--- config.mk ---
export PLATFORM = ihp-sg13g2
export DESIGN_NAME = hazard_scoreboard
export DESIGN_NICKNAME = d
export VERILOG_FILES = /design/src/rtl/hazard_scoreboard.sv
export SDC_FILE = /design/constraint.sdc
export NUM_CORES = 1
export LEC_CHECK = 0
export ABC_AREA = 1
export BUFFER_PORTS_ARGS = -buffer_cell sg13g2_buf_2
export CAP_MARGIN = 40
export CORE_MARGIN = 35
export CORE_UTILIZATION = 58
export CTS_CLUSTER_SIZE = 6
export DETAILED_ROUTE_END_ITERATION = 6
export PLACE_DENSITY = 0.8
export SLEW_MARGIN = 10
export SYNTH_ARGS = -nofsm -noshare
export SYNTH_HDL_FRONTEND = slang
export SYNTH_SLANG_ARGS = --single-unit
--- constraint.sdc ---
create_clock -name clk -period 2.5 [get_ports clk]
set_input_delay 0.5 -clock clk [delete_from_list [all_inputs] [get_ports clk]]
set_output_delay 0.5 -clock clk [all_outputs]
set_load 0.03 [all_outputs]
--- src/rtl/hazard_scoreboard.sv ---
// ID-stage hazard unit: load-use check against EX plus a per-register scoreboard
// of outstanding long-latency writes retired through NUM_WB writeback ports.
module hazard_scoreboard #(
  parameter int REG_COUNT = 32,
  parameter int ADDR_W    = 5,
  parameter int NUM_WB    = 2,
  parameter int CNT_W     = 2,
  parameter int WB_BYPASS = 1,
  parameter int PERF_W    = 32
) (
  input  logic                     clk,
  input  logic                     rst,
  input  logic                     issue_valid,
  input  logic [ADDR_W-1:0]        issue_rs1,
  input  logic [ADDR_W-1:0]        issue_rs2,
  input  logic                     issue_rs1_used,
  input  logic                     issue_rs2_used,
  input  logic [ADDR_W-1:0]        issue_rd,
  input  logic                     issue_long,
  input  logic                     flush,
  input  logic                     ex_mem_read,
  input  logic [ADDR_W-1:0]        ex_rd,
  input  logic [NUM_WB-1:0]        wb_valid,
  input  logic [NUM_WB*ADDR_W-1:0] wb_rd,
  output logic                     stall,
  output logic [1:0]               stall_reason,
  output logic                     busy,
  output logic                     err_underflow,
  output logic [PERF_W-1:0]        stall_cycles
);

  localparam int NREG  = 2 ** ADDR_W;
  localparam int HIT_W = $clog2(NUM_WB + 1);
  localparam int SUM_W = CNT_W + $clog2(NUM_WB) + 1;
  localparam logic [CNT_W-1:0] CNT_MAX = '1;

  logic [CNT_W-1:0]  r_cnt [1:REG_COUNT-1];
  logic              r_err_underflow;
  logic [PERF_W-1:0] r_stall_cycles;

  // Address-space-wide views so any encodable address can be looked up safely.
  logic [CNT_W-1:0]  w_cnt_ext [NREG];
  logic [HIT_W-1:0]  w_hits    [NREG];
  logic [NREG-1:0]   w_uf;

  logic w_active, w_load_use, w_raw1, w_raw2, w_raw, w_waw, w_stall, w_alloc;
  logic w_byp1, w_byp2, w_busy;

  assign w_active = issue_valid && !flush && !rst;

  assign w_load_use = w_active && ex_mem_read && (ex_rd != '0) &&
                      ((issue_rs1_used && (issue_rs1 == ex_rd)) ||
                       (issue_rs2_used && (issue_rs2 == ex_rd)));

  assign w_byp1 = (WB_BYPASS != 0) &&
                  (SUM_W'(w_cnt_ext[issue_rs1]) == SUM_W'(w_hits[issue_rs1]));
  assign w_byp2 = (WB_BYPASS != 0) &&
                  (SUM_W'(w_cnt_ext[issue_rs2]) == SUM_W'(w_hits[issue_rs2]));

  assign w_raw1 = issue_rs1_used && (issue_rs1 != '0) && (w_cnt_ext[issue_rs1] != '0) && !w_byp1;
  assign w_raw2 = issue_rs2_used && (issue_rs2 != '0) && (w_cnt_ext[issue_rs2] != '0) && !w_byp2;
  assign w_raw  = w_active && (w_raw1 || w_raw2);

  // Saturation is judged on the current count, ignoring same-cycle retirements.
  assign w_waw = w_active && issue_long && (issue_rd != '0) && (w_cnt_ext[issue_rd] == CNT_MAX);

  assign w_stall = w_load_use || w_raw || w_waw;
  assign w_alloc = w_active && !w_stall && issue_long && (issue_rd != '0);

  always_comb begin
    stall_reason = 2'b00;
    if (w_load_use)  stall_reason = 2'b01;
    else if (w_raw)  stall_reason = 2'b10;
    else if (w_waw)  stall_reason = 2'b11;
  end

  assign stall = w_stall;

  genvar gi;
  generate
    for (gi = 0; gi < NREG; gi++) begin : g_slot
      always_comb begin
        w_hits[gi] = '0;
        for (int p = 0; p < NUM_WB; p++) begin
          if ((gi != 0) && wb_valid[p] && (wb_rd[p*ADDR_W +: ADDR_W] == ADDR_W'(gi)))
            w_hits[gi] = w_hits[gi] + HIT_W'(1);
        end
      end

      if ((gi >= 1) && (gi < REG_COUNT)) begin : g_reg
        logic             w_inc;
        logic [SUM_W-1:0] w_sum;

        assign w_inc = w_alloc && (issue_rd == ADDR_W'(gi));
        // Sign bit of the widened sum flags more retirements than outstanding writes.
        assign w_sum = SUM_W'(r_cnt[gi]) + SUM_W'(w_inc) - SUM_W'(w_hits[gi]);
        assign w_uf[gi]      = w_sum[SUM_W-1];
        assign w_cnt_ext[gi] = r_cnt[gi];

        always_ff @(posedge clk) begin
          if (rst)
            r_cnt[gi] <= '0;
          else if (w_sum[SUM_W-1])
            r_cnt[gi] <= '0;
          else
            r_cnt[gi] <= w_sum[CNT_W-1:0];
        end
      end else begin : g_none
        assign w_uf[gi]      = 1'b0;
        assign w_cnt_ext[gi] = '0;
      end
    end
  endgenerate

  always_comb begin
    w_busy = 1'b0;
    for (int r = 1; r < REG_COUNT; r++)
      w_busy = w_busy | (r_cnt[r] != '0);
  end

  always_ff @(posedge clk) begin
    if (rst) begin
      r_err_underflow <= 1'b0;
      r_stall_cycles  <= '0;
    end else begin
      r_err_underflow <= r_err_underflow | (|w_uf);
      if (w_stall && (r_stall_cycles != '1))
        r_stall_cycles <= r_stall_cycles + PERF_W'(1);
    end
  end

  assign busy          = w_busy;
  assign err_underflow = r_err_underflow;
  assign stall_cycles  = r_stall_cycles;

endmodule
--- ihp-sg13g2_excerpts/config.mk ---
# Some lines of ihp-sg13g2/config.mk
# The design's config.mk overrides what is set with ?=.
export DONT_USE_CELLS += \
sg13g2_lgcp_1 \
sg13g2_sighold \
sg13g2_slgcp_1 \
sg13g2_dfrbp_2
export IO_PLACER_V ?= Metal2
export IO_PLACER_H ?= Metal3
export MIN_ROUTING_LAYER    ?= Metal2
export MAX_ROUTING_LAYER    ?= Metal5
--- ihp-sg13g2_excerpts/tech.lef ---
# Some lines of ihp-sg13g2/lef/sg13g2_tech.lef
LAYER Metal2
  TYPE ROUTING ;
  DIRECTION VERTICAL ;
  PITCH 0.48 ;
  WIDTH 0.20 ;
END Metal2
LAYER Metal3
  TYPE ROUTING ;
  DIRECTION HORIZONTAL ;
  PITCH 0.42 ;
  WIDTH 0.20 ;
END Metal3
LAYER Metal4
  TYPE ROUTING ;
  DIRECTION VERTICAL ;
  PITCH 0.48 ;
  WIDTH 0.20 ;
END Metal4
LAYER Metal5
  TYPE ROUTING ;
  DIRECTION HORIZONTAL ;
  PITCH 0.42 ;
  WIDTH 0.20 ;
END Metal5
# Some lines of ihp-sg13g2/lef/sg13g2_stdcell.lef
SITE CoreSite
  CLASS CORE ;
  SIZE 0.48 BY 3.78 ;
END CoreSite
--- ihp-sg13g2_excerpts/setRC.tcl ---
# Some lines of ihp-sg13g2/setRC.tcl
# Resistance in kohm and capacitance in pF, per um of wire. Final timing uses extracted values instead.
set_layer_rc -layer Metal2 -resistance 2.53519E-03 -capacitance 1.69121E-04
set_layer_rc -layer Metal3 -resistance 1.54329E-03 -capacitance 1.82832E-04
set_layer_rc -layer Metal4 -resistance 6.31424E-04 -capacitance 1.66454E-04
set_layer_rc -layer Metal5 -resistance 6.84051E-04 -capacitance 8.57431E-05
set_wire_rc -signal -resistance 2.07259E-03 -capacitance 1.73072E-04
set_wire_rc -clock -resistance 2.48603E-03 -capacitance 1.44812E-04
--- ihp-sg13g2_excerpts/cells.lib ---
/* Parts of the Liberty data used for synthesis and timing (excerpt, values as in the source). It
   holds, for a selection of cell families, the type with the most instances after synthesis (run
   1). It also covers part of the worst setup path after layout (run 1). Delay tables are given for
   some arcs of that path. Where several tables fit an arc's edges, the slowest sets its delay;
   tables that set no delay on this path are left out. Other cells, attributes and tables are
   omitted. */
/* ihp-sg13g2/lib/sg13g2_stdcell_typ_1p20V_25C.lib */
library (sg13g2_stdcell_typ_1p20V_25C) {
  delay_model : table_lookup;
  capacitive_load_unit (1,pf);
  leakage_power_unit : "1pW";
  time_unit : "1ns";
  voltage_unit : "1V";
  nom_temperature : 25;
  nom_voltage : 1.2;
  operating_conditions (sg13g2_stdcell_typ_1p20V_25C) {
    process : 1;
    temperature : 25;
    voltage : 1.2;
  }
  lu_table_template (TIMING_DELAY_7x7ds1) {
    variable_1 : input_net_transition;
    variable_2 : total_output_net_capacitance;
  }
  cell (sg13g2_a21oi_1) {
    area : 9.072;
    cell_leakage_power : 114.477;
    pin (Y) {
      direction : "output";
      function : "!((A1*A2)+B1)";
      timing () {
        related_pin : "B1";
        timing_sense : negative_unate;
        timing_type : combinational;
        when : "(A1 * !A2)";
        cell_fall (TIMING_DELAY_7x7ds1) {
          index_1 ("0.0186, 0.0966, 0.174, 0.3294, 0.6408, 1.263, 2.5074");
          index_2 ("0.001, 0.0234, 0.039, 0.0648, 0.108, 0.18, 0.3");
          values ( \
            "0.0222611, 0.0743531, 0.10908, 0.166455, 0.262454, 0.422416, 0.68893", \
            "0.0440485, 0.120523, 0.158282, 0.216673, 0.31273, 0.47274, 0.739557", \
            "0.0556424, 0.155019, 0.199287, 0.263072, 0.361697, 0.521813, 0.78804", \
            "0.0705636, 0.206756, 0.263456, 0.340963, 0.451861, 0.618426, 0.885465", \
            "0.0902977, 0.282609, 0.35997, 0.462048, 0.600134, 0.793414, 1.07854", \
            "0.11463, 0.387467, 0.498386, 0.638619, 0.826027, 1.07259, 1.41312", \
            "0.142128, 0.521548, 0.682962, 0.887897, 1.14802, 1.48885, 1.93339" \
          );
        }
      }
    }
    pin (A1) {
      direction : "input";
      capacitance : 0.00301392;
    }
    pin (A2) {
      direction : "input";
      capacitance : 0.00304949;
    }
    pin (B1) {
      direction : "input";
      capacitance : 0.00287829;
    }
  }
  cell (sg13g2_buf_4) {
    area : 14.5152;
    pin (X) {
      direction : "output";
      function : "A";
      timing () {
        related_pin : "A";
        timing_sense : positive_unate;
        timing_type : combinational;
        cell_rise (TIMING_DELAY_7x7ds1) {
          index_1 ("0.0186, 0.0966, 0.174, 0.3294, 0.6408, 1.263, 2.5074");
          index_2 ("0.001, 0.0936, 0.156, 0.2592, 0.432, 0.72, 1.2");
          values ( \
            "0.0708627, 0.146472, 0.190494, 0.262318, 0.382614, 0.582578, 0.915767", \
            "0.112562, 0.189354, 0.233147, 0.305124, 0.425221, 0.625319, 0.958699", \
            "0.142069, 0.221334, 0.264958, 0.336668, 0.456993, 0.657009, 0.989728", \
            "0.186016, 0.270647, 0.313167, 0.384914, 0.504516, 0.704125, 1.03711", \
            "0.250398, 0.343617, 0.387176, 0.458528, 0.576566, 0.774763, 1.10751", \
            "0.343592, 0.452729, 0.497676, 0.567669, 0.685707, 0.882699, 1.21466", \
            "0.476174, 0.609273, 0.659483, 0.731131, 0.84833, 1.04444, 1.3752" \
          );
        }
      }
    }
    pin (A) {
      direction : "input";
      capacitance : 0.00370215;
    }
  }
  cell (sg13g2_dfrbpq_1) {
    area : 48.9888;
    cell_leakage_power : 510.516;
    pin (Q) {
      direction : "output";
      function : "IQ";
    }
    pin (CLK) {
      direction : "input";
      capacitance : 0.00276968;
    }
    pin (D) {
      direction : "input";
      capacitance : 0.00141962;
    }
    pin (RESET_B) {
      direction : "input";
      capacitance : 0.00508666;
    }
    ff (IQ,IQN) {
      clear : "RESET_B'";
      clocked_on : "CLK";
      next_state : "D";
    }
  }
  cell (sg13g2_inv_1) {
    area : 5.4432;
    cell_leakage_power : 63.0032;
    pin (Y) {
      direction : "output";
      function : "!(A)";
    }
    pin (A) {
      direction : "input";
      capacitance : 0.00286745;
    }
  }
  cell (sg13g2_nand2_1) {
    area : 7.2576;
    cell_leakage_power : 81.2456;
    pin (Y) {
      direction : "output";
      function : "!(A*B)";
    }
    pin (A) {
      direction : "input";
      capacitance : 0.00288593;
    }
    pin (B) {
      direction : "input";
      capacitance : 0.00297812;
    }
  }
  cell (sg13g2_nand3_1) {
    area : 9.072;
    pin (Y) {
      direction : "output";
      function : "!(A*B*C)";
      timing () {
        related_pin : "B";
        timing_sense : negative_unate;
        timing_type : combinational;
        cell_rise (TIMING_DELAY_7x7ds1) {
          index_1 ("0.0186, 0.0966, 0.174, 0.3294, 0.6408, 1.263, 2.5074");
          index_2 ("0.001, 0.0234, 0.039, 0.0648, 0.108, 0.18, 0.3");
          values ( \
            "0.0295372, 0.0930953, 0.136422, 0.208544, 0.327595, 0.527243, 0.85908", \
            "0.057047, 0.136423, 0.18092, 0.252667, 0.372284, 0.571684, 0.903882", \
            "0.0721303, 0.171405, 0.220565, 0.294749, 0.414805, 0.614123, 0.946171", \
            "0.0919035, 0.226326, 0.287454, 0.373062, 0.500542, 0.702267, 1.03455", \
            "0.116275, 0.306293, 0.388494, 0.499949, 0.652717, 0.873069, 1.21365", \
            "0.142293, 0.409546, 0.527117, 0.676919, 0.880621, 1.15463, 1.53984", \
            "0.164137, 0.535143, 0.703779, 0.922972, 1.20536, 1.57533, 2.06682" \
          );
        }
      }
    }
    pin (A) {
      direction : "input";
      capacitance : 0.00287977;
    }
    pin (B) {
      direction : "input";
      capacitance : 0.00300949;
    }
    pin (C) {
      direction : "input";
      capacitance : 0.00297917;
    }
  }
  cell (sg13g2_nor2_1) {
    area : 7.2576;
    cell_leakage_power : 82.9235;
    pin (Y) {
      direction : "output";
      function : "!(A+B)";
    }
    pin (A) {
      direction : "input";
      capacitance : 0.00304068;
    }
    pin (B) {
      direction : "input";
      capacitance : 0.00291906;
    }
  }
}
==> After elaboration in Yosys (flattened, before gate mapping) <==
Memory sizes are Yosys's and may differ from the RTL's.
Index checks and enable logic that the tools add are counted.
W data, S select, Z words.
{ "totals": {"reg_bits": 33, "ramBits": 62, "input_bits": 40, "output_inout_bits": 37, "word_cells": 786, "memories": 1} }
{ "memory_table": {"columns": ["name", "depth", "width", "read_ports", "rd_clocked_by_memory_dff", "wr", "line_no", "source"], "rows": [
  ["r_cnt", 31, 2, 31, 0, 31, "37", "logic [CNT_W-1:0] r_cnt [1:REG_COUNT-1];"]
]} }
{ "op_classes": {"n_addsub": 94, "n_lt_le_gt_ge": 3, "eq_ne": 99, "n_mux": 330, "n_bitwise": 96, "n_reduce_logical": 161} }
{ "op_table": {"columns": ["operator", "count"], "rows": [
  ["$eq A5 B5 Y1 const B", 48],
  ["$mux W1", 219],
  ["$mux W2", 106],
  ["$sub A3 B2 Y4", 31],
  ["$eq A5 B4 Y1 const B", 24],
  ["$logic_and A1 B1 Y1", 114],
  ["$add A2 B1 Y3", 31],
  ["$or A1 B1 Y1", 93],
  ["$reduce_bool A2 Y1", 33],
  ["$add A2 B1 Y2 const B", 31],
  ["$eq A5 B3 Y1 const B", 12],
  ["$bmux W2 S5", 5],
  ["$add A32 B1 Y32 const B", 1],
  ["$ne A32 B32 Y1 const B", 1],
  ["$reduce_or A31 Y1", 1],
  ["$eq A5 B2 Y1 const B", 6],
  ["$reduce_bool A5 Y1", 4],
  ["$ge A6 B6 Y1 const B", 3],
  ["$not A5 Y6", 3],
  ["$eq A5 B1 Y1 const B", 3],
  ["$eq A5 B5 Y1", 2],
  ["$logic_not A1 Y1", 5],
  ["$eq A2 B2 Y1", 2],
  ["$logic_or A1 B1 Y1", 4],
  ["$eq A2 B2 Y1 const B", 1]
]} }

==> Longest topological paths before layout <==
Gate-level depths: netlist (run 1).
An unclocked memory read counts as a cell.
{ "depth": {"depth_word": 32, "mapped_depth": 34, "mapped_depth_nobuf": 29} }

==> Least setup slack after synthesis (run 1) <==
Ideal clock, no wire load.
{ "synth_path": {"path_type": "input-to-reg", "startpoint": "input port wb_rd[7]", "endpoint": "register r_err_underflow, in the netlist err_underflow", "setup_ns": 0.126, "t_arrival_ns": 2.510, "required_ns": 2.374, "path_slack_ns": -0.137, "path_stages": 27, "n_path_buf": 4, "cell_sequence": "buf_8 nor2_2 buf_4 nand2_2 nor2_2 xor2_1 a21oi_2 nand2_1 nand3_1 nand3_1 nand2_1 nand2_1 nand3_1 nand2_1 nand2_2 nand2_2 nand3_1 buf_4 nor3_2 buf_8 nand3_1 nand2_2 nand2_2 nor2_2 nand2_2 nor2_2 a21oi_2"} }
{ "synth_via": {"elab_chain_cells": 22, "elab_cells_between_ends": 208, "classes_between": "62 x add/sub; 33 x eq/ne; 37 x mux; 1 x bitwise; 75 x reduce/logical"} }
{ "synth_rtl": {"columns": ["item", "line_no", "source"], "rows": [
  ["from (decl)", "24", "input logic [NUM_WB*ADDR_W-1:0] wb_rd,"],
  ["$eq A5 B5 Y1, or another cell as far along", "85", "if ((gi != 0) && wb_valid[p] && (wb_rd[p*ADDR_W +: ADDR_W] == ADDR_W'(gi)))"],
  ["$logic_and A1 B1 Y1", "85", null],
  ["$mux W2", "85", null],
  ["$bmux W2 S5, on equally long branches", "56, 58", null],
  ["$mux W2, on equally long branches (2 in a row)", "56, 58", null],
  ["$eq A2 B2 Y1, on equally long branches", "56, 58", null],
  ["$logic_not A1 Y1, on equally long branches", "60, 61", null],
  ["$logic_and A1 B1 Y1, on equally long branches", "60, 61", null],
  ["(+4 left out)", null, null],
  ["net stall", "25", "output logic stall,"],
  ["$logic_not A1 Y1 (*)", "68", "assign w_alloc = w_active && !w_stall && issue_long && (issue_rd != '0);"],
  ["$logic_and A1 B1 Y1 (*) (3 in a row)", "68", null],
  ["$logic_and A1 B1 Y1", "94", "assign w_inc = w_alloc && (issue_rd == ADDR_W'(gi));"],
  ["$add A2 B1 Y3", "96", "assign w_sum = SUM_W'(r_cnt[gi]) + SUM_W'(w_inc) - SUM_W'(w_hits[gi]);"],
  ["$sub A3 B2 Y4", "96", null],
  ["$reduce_or A31 Y1 (*)", "126", "r_err_underflow <= r_err_underflow | (|w_uf);"],
  ["$or A1 B1 Y1 (*)", "126", null],
  ["to (signal assigned)", "126", null],
  ["to (decl)", "38", "logic r_err_underflow;"]
]} }
Mark *: on every way through the listed nets, which the timed path passes. The rest lies on a longest branch. The select of a mux whose other input is x is not followed.
A chain may end at the register's enable or synchronous reset.

==> Use of the excerpt's cells after synthesis (run 1) <==
{ "synth_cells_by_type": {"columns": ["cell_type", "count", "total_area_um2"], "rows": [
  ["nand2_1", 305, 2213.6],
  ["inv_1", 238, 1295.5],
  ["nand3_1", 194, 1760.0],
  ["nor2_1", 169, 1226.5],
  ["a21oi_1", 165, 1496.9],
  ["dfrbpq_1", 95, 4653.9],
  ["buf_4", 25, 362.9],
  ["types not in the excerpt (29)", 690, 7615.1],
  ["all cells", 1881, 20624.4]
]} }

==> Cell delays on the worst setup path of the routed design (run 1) <==
Loads are pin plus wire capacitance. Wire resistance can move a delay away from a plain table lookup.
{ "layout_launch": {"path_type": "input-to-reg", "input_arrival_ns": 0.5000} }
{ "layout_path_arcs": {"columns": ["cell_type", "pins", "edges", "wire_delay_in_ns", "in_slew_ns", "load_cap_pF", "arc_delay_ns"], "rows": [
  ["buf_4", "A -> X", "rise -> rise", 0.0002, 0.0003, 0.0349, 0.0885],
  ["inv_2", "A -> Y", "rise -> fall", 0.0001, 0.0491, 0.0145, 0.0431],
  ["nor2_2", "B -> Y", "fall -> rise", 0.0002, 0.0324, 0.0368, 0.1442],
  ["nand3_1", "A -> Y", "rise -> fall", 0.0008, 0.1647, 0.0147, 0.1843],
  ["nor2_1", "B -> Y", "fall -> rise", 0.0002, 0.1590, 0.0209, 0.2116],
  ["nand2_1", "A -> Y", "rise -> fall", 0.0005, 0.2038, 0.0046, 0.0918],
  ["nand3_1", "B -> Y", "fall -> rise", 0.0000, 0.0674, 0.0062, 0.0639],
  ["a21oi_1", "B1 -> Y", "rise -> fall", 0.0001, 0.0497, 0.0090, 0.0530],
  ["nor2_2", "A -> Y", "fall -> rise", 0.0001, 0.0725, 0.0096, 0.0832],
  ["nand2_1", "B -> Y", "rise -> fall", 0.0001, 0.0642, 0.0036, 0.0611],
  ["nand2_1", "A -> Y", "fall -> rise", 0.0000, 0.0366, 0.0119, 0.0610],
  ["nand3_1", "B -> Y", "rise -> fall", 0.0001, 0.0657, 0.0035, 0.0847],
  ["(+3 left out)", null, null, null, null, null, null],
  ["nand2_2", "B -> Y", "rise -> fall", 0.0001, 0.0513, 0.0200, 0.0868],
  ["nand2_2", "A -> Y", "fall -> rise", 0.0006, 0.0725, 0.0087, 0.0472],
  ["nand3_1", "A -> Y", "rise -> fall", 0.0001, 0.0418, 0.0099, 0.1072],
  ["buf_2", "A -> X", "fall -> fall", 0.0001, 0.1063, 0.0143, 0.1185],
  ["nor3_2", "A -> Y", "fall -> rise", 0.0002, 0.0363, 0.0210, 0.1650],
  ["buf_8", "A -> X", "rise -> rise", 0.0002, 0.1620, 0.0634, 0.1387],
  ["buf_2", "A -> X", "rise -> rise", 0.0019, 0.0486, 0.0166, 0.0944],
  ["nand3_1", "A -> Y", "rise -> fall", 0.0002, 0.0448, 0.0157, 0.1443],
  ["buf_1", "A -> X", "fall -> fall", 0.0002, 0.1624, 0.0043, 0.1109],
  ["buf_2", "A -> X", "fall -> fall", 0.0000, 0.0283, 0.0116, 0.0799],
  ["xor2_1", "B -> X", "fall -> rise", 0.0001, 0.0303, 0.0070, 0.0904],
  ["and3_1", "A -> X", "rise -> rise", 0.0001, 0.0911, 0.0074, 0.1412]
]} }
{ "layout_path_end": {"t_arrival_ns": 3.1858, "required_ns": 2.6790, "path_slack_ns": -0.5067} }

==> results of run 1 <==
## final cells by class
type,count,share of cell area [%]
multi-input cells,1387,48.93
repair buffers,683,23.47
flip-flops and latches,95,16.76
inverters,264,5.633
clock buffers,17,2.699
tie cells,95,2.483
clock inverters,1,0.01961
## critical path: cells and delay by family
kind / cells / cell delay, ns
xor gates and xnor gates: 1 / 0.09
and+or+nand+nor: 18 / 1.84
AOI/OAI and AO/OA: 1 / 0.05
buffers and inverters: 7 / 0.67
## sequential cells by signal, summed over array words and instances (netlist names)
name,cells
r_cnt,62
err_underflow,1
stall_cycles,32
## through the flow
stage                     worst slack, ns  TNS (ns)  total power, W  util [%]
after floorplan                   -0.1253   -0.1253        0.002598         -
after detailed placement          -0.7455    -45.89        0.002876     70.88
after global routing              -0.6844    -48.24        0.004558     79.66
after CTS                         -0.2172    -7.022        0.004370     77.97
final                             -0.5067    -33.39        0.004447     79.66
after global placement            -0.6477    -39.06        0.002857     70.88
## power by group
part	internal (W)	switching (W)	total, W
Clock	0.000959	0.000489	0.00145
Combinational	0.000341	0.000537	0.000879
Sequential	0.00209	0.0000247	0.00212
Total	0.00339	0.00105	0.00445
## how the worst max path moves through the flow
stage / startpoint / end / depth (start not counted)
floorplan: wb_rd[8] / err_underflow / 27
global placement: wb_valid[1] / err_underflow / 29
detailed placement: wb_rd[5] / err_underflow / 28
CTS: wb_rd[1] / err_underflow / 32
global route: wb_rd[7] / err_underflow / 29
finish: wb_rd[7] / r_cnt[0][31] / 27
## per-layer routing
metal	routed length, µm	vias up	GRT usage [%]
Metal1	-	7436	-
Metal2	30400	7248	33.33
Metal3	28150	1800	19.81
Metal4	14010	138	3.317
Metal5	1180	-	0.2288
## logic make-up after synthesis
| logic type | after synthesis | share of synthesized area (%) |
|---|---|---|
| buf+inv | 398 | 14.85 |
| other cells | 1 | 0.03519 |
| flops | 95 | 22.57 |
| xor+xnor | 63 | 4.434 |
| compound gates | 327 | 15.48 |
| simple gates | 997 | 42.63 |
## cell usage in the layout, fill, tap and decap left out, types with 19 or more instances in the layout
| cell | instances |
|---|---|
| buf_16 | 24 |
| nand2_1 | 232 |
| buf_8 | 46 |
| o21ai_1 | 88 |
| a21oi_1 | 158 |
| buf_4 | 34 |
| nor2_2 | 73 |
| buf_2 | 151 |
| nor2_1 | 139 |
| buf_1 | 445 |
| nand4_1 | 25 |
| dfrbpq_1 | 95 |
| nand3b_1 | 31 |
| nor3_2 | 54 |
| a221oi_1 | 19 |
| tiehi | 95 |
| inv_1 | 233 |
| nand2_2 | 181 |
| a22oi_1 | 46 |
| nor3_1 | 36 |
| xnor2_1 | 60 |
| nand3_1 | 194 |
## what timing repair did
action / CTS / global route
gates cloned: 0 / 0
pin swaps: 97 / 58
setup buffers: 140 / 46
gates resized for setup: 146 / 92
endpoints found under the setup margin: 96 / 97
==> flow_summary.ini, run 1 <==
[synthesis]
syn_area_per_cell_um2 = 10.97
synth.most_common_cell = nand2_1
synth_top_cell_by_area = dfrbpq_1
yosysWarnings = 2
synth_top_area_share_pct = 22.57
yosysSeqAreaShare_pct = 22.57
syn_area_um2 = 20630
yosysUniqueCellTypes = 36
ys_ff_latch = 95
yosys-top-cells-area = dfrbpq_1 23%, nand2_1 11%, nand3_1 8.5%, a21oi_1 7.3%, inv_1 6.3%
postSynthCellCount = 1881
synth_common_cells = 305 x nand2_1, 238 x inv_1, 194 x nand3_1
dominantRegCellSynth = dfrbpq_1

[detailed_routing]
routedWlPerCell_um = 29.01
num_vias = 16620
drc = 0
first_iter_violations = 2071
viasPerCell = 6.539
drt.antenna.violating_nets = 0
drtPass1Iterations = 5
drt_wl_total_um = 73740

[sta]
maxSlewHeadroom_pct = 87.28
timing.fmax_ghz = 0.3326
final.setup.worst_slack_ns = -0.5067
final-setup-viol-count = 97
drv_fanout = 1
finalMaxSlewViolations = 0
finalClockSkew_ns = 0.01253
min_period_ns = 3.007
rsz0062_at_grt = yes
fin_hold_ws_ns = 0.3121
worst_pin_slew_ns = 0.3190
fin_crit_sh_pct = 120.3
hold_viol = 0

[setup_path]
critPathSlowestCell = nor2_1
arrival_ns = 3.19
critPathKind = in2reg
reg2reg_depth = 23
crit_fanout = 7
critPathMaxStageDelay_ns = 0.21
timing.rr.end = r_cnt[0][31]
r2r-start = r_cnt[0][31]
r2r_slack_ns = -0.23
cp_data_required_time_ns = 2.68
crit_path_start_kind = input port
cp_common_cell = nand3_1
end_kind = flip-flop

[finish]
antennaDiodeCount = 0
multi_input_area_um2 = 13580
drive_gt1_share_pct = 24.04
finalNonFillerCells = 2542
nNetsFinal = 2583
fill_cells = 1487
synthToLayoutAreaGrowth_pct = 34.61
ff_latch_area_um2 = 4654
design_area_um2 = 27760

[global_route]
grt_antenna_before_repair = 0
overflow = 0
grt_pass1_vias = 14880
grt_usage_pct = 13.74
grt_max_degree = 17
grt_pass1_wl_um = 105300

[floorplan]
die-area_um2 = 66860
placementRows = 49
die_width_um = 258.6
io-pin-count = 77
die_y_um = 258.6
initial_core_util_pct = 59.18
taps = 0
coreArea_um2 = 34850

[power]
vdd_drop_max_v = 0.01572
cellPowerDensity_nw_per_um2 = 160.2
p_leak_nw = 658.7

[clock_tree]
cts_buffers = 17
clk_pin_slew_ns = 0.03
cts_sinks = 95
htree_num_levels = 4
cts_hold_buf = 0
cts-root-buf = buf_8
cts_tree = built
cts_buffer_depth = 2
insertion_delay_ns = 0.31

[place]
portBuffers = 76
hpwl_um = 56100
placed_area_um2 = 24700
place.gp.congestion = 0.6301
placedCellCount = 2381

[outcome]
violations = fanout limit, setup timing
status = finished, violations left

[min_path]
holdPathStages = 2
min_to = stall_cycles[1]
min-delay-start = stall_cycles[1]
hp-class = reg2reg

[flow_run]
max_cap_viol_count = 0
Note: power is estimated with default switching activity, not from simulation.
==> run 2: changes to the inputs <==
CORE_UTILIZATION = 50   (was 58)
PLACE_DENSITY = 0.7   (was 0.8)
==> run 2 against run 1 <==
  * The flow still finishes with violations (fanout limit, setup timing)
  * Flip-flop and latch count unchanged
  * Routed wire length up 0.93%
  * Utilization down 7.4 points
  * Register-to-register slack hardly changed
  * Cell area increased by 3.9%
  * Hold slack lost 0.0086 ns
  * Highest routed layer unchanged
==> flow_summary.ini, run 2 (synthesis results as in run 1) <==
[outcome]
status = finished, violations left
violations = fanout limit, setup timing

[detailed_routing]
routedWlPerCell_um = 28.68
num_vias = 16350
drt_wl_total_um = 74430
drc = 0
wl_metal3_um = 29860
metal2Wirelength_um = 32880
metal4RoutedLength_um = 11240
first_iter_violations = 1553
top_layer_used = Metal5
drt.antenna.violating_nets = 0
viasPerCell = 6.301
drtPass1Iterations = 5

[clock_tree]
insertion_delay_ns = 0.31
cts_buffer_depth = 2
cts_hold_buf = 0
htree_num_levels = 4
cts_tree = built
cts_sinks = 95
clk_pin_slew_ns = 0.03
cts-root-buf = buf_8
cts_buffers = 17

[global_route]
grt_pass1_wl_um = 105900
grt_max_degree = 17
grt_usage_pct = 12.47
overflow = 0
grt_antenna_before_repair = 0
grt_pass1_vias = 14680

[power]
vdd_drop_max_v = 0.01030
clkPwrFrac_pct = 32.2
seq_power_share_pct = 47.0
internal_power_w = 0.003438
p_sw_share_pct = 23.63
comb_power_share_pct = 20.8
switchingPower_w = 0.001064
cellPowerDensity_nw_per_um2 = 156.1
p_leak_nw = 905.3

[setup_path]
end_kind = flip-flop
critPathKind = in2reg
r2r-start = r_cnt[0][22]
cp_data_required_time_ns = 2.68
critPathMaxStageDelay_ns = 0.14
arrival_ns = 3.19
critPathSlowestCell = nand3_1
crit_fanout = 8
crit_path_start_kind = input port
cp_common_cell = nand2_1
crit_start = wb_rd[5]

[floorplan]
initial_core_util_pct = 51.68
die_y_um = 273.1
coreArea_um2 = 39910
taps = 0
io-pin-count = 77
die_width_um = 273.1
placementRows = 52
die-area_um2 = 74590

[sta]
final.setup.worst_slack_ns = -0.5070
hold_viol = 0
fin_crit_sh_pct = 120.3
rsz0062_at_grt = yes
finalClockSkew_ns = 0.03029
worst_pin_slew_ns = 0.3657
timing.fmax_ghz = 0.3326
maxSlewHeadroom_pct = 85.42
final-setup-viol-count = 97
finalMaxSlewViolations = 0
setup-tns-final_ns = -31.01
min_period_ns = 3.007
drv_fanout = 1

[place]
dp_slack_ns = -0.7921
place.gp.congestion = 0.5700
placed_area_um2 = 24840
portBuffers = 76
hpwl_um = 57170

[finish]
mostFrequentLayoutCells = 478 x buf_1, 228 x inv_1, 207 x nand2_1
final_common_cell = buf_1
regMostFlops = r_cnt
drive_gt1_share_pct = 26.51
antennaDiodeCount = 0
nNetsFinal = 2636
fill_cells = 1937
largest_register_ffs = 62
design_area_um2 = 28850
synthToLayoutAreaGrowth_pct = 39.87

[flow_run]
max_cap_viol_count = 0

[min_path]
min-delay-start = stall_cycles[1]
hp-class = reg2reg
==> run 2: metal layers <==
metal	up-vias	GRT usage (%)
Metal2	7310	30.39
Metal4	60	2.194
Metal3	1436	18.67
Metal1	7545	-
Metal5	-	0.05583
==> run 2: power by group through the flow <==
stage | clock network [W] | logic [W] | registers (W)
2_1_floorplan | 0 | 0.000475 | 0.00212
3_3_place_gp | 0 | 0.000740 | 0.00213
3_5_place_dp | 0 | 0.000755 | 0.00213
4_1_cts | 0.00146 | 0.000840 | 0.00211
5_1_grt | 0.00154 | 0.000992 | 0.00211
6_report | 0.00145 | 0.000936 | 0.00212
==> run 2: worst max-delay path: cells and delay by family <==
kind            cells  cell delay, ns
compound gates      1            0.06
simple gates       23            2.01
buf+inv             6            0.61
==> run 2: final timing paths <==
kind	depth (start not counted)	slack [ns]	to
worst max-delay path	30	-0.51	err_underflow
worst min-delay path	2	0.30	stall_cycles[1]
worst max register to register	26	-0.23	err_underflow
worst min register to register	2	0.30	stall_cycles[1]
==> run 2: through the flow <==
stage / util, % / hold WS (ns) / instances / total power, W
floorplan: - / 0.3684 / 1975 / 0.002598
global placement: 62.23 / 0.2965 / 2411 / 0.002874
detailed placement: 62.25 / 0.3090 / 2412 / 0.002889
CTS: 69.60 / 0.3152 / 2547 / 0.004420
global route: 72.29 / 0.3098 / 2595 / 0.004641
finish: 72.29 / 0.3035 / 2595 / 0.004503
==> run 2: area by class of cell <==
cell class | instances | area [µm²] | share of cell area (%)
clock buffer | 17 | 749.3 | 2.597
clock inverter | 1 | 5.443 | 0.01887
inverter | 264 | 1569 | 5.440
multi-input combinational | 1387 | 13800 | 47.85
sequential | 95 | 4658 | 16.14
tie | 95 | 689.5 | 2.390
timing repair buffer | 736 | 7374 | 25.56
==> run 2: timing repair <==
action,CTS,global route
pin swaps,110,114
resized for setup,221,150
endpoints found under the setup margin,96,97
setup buffers,176,85
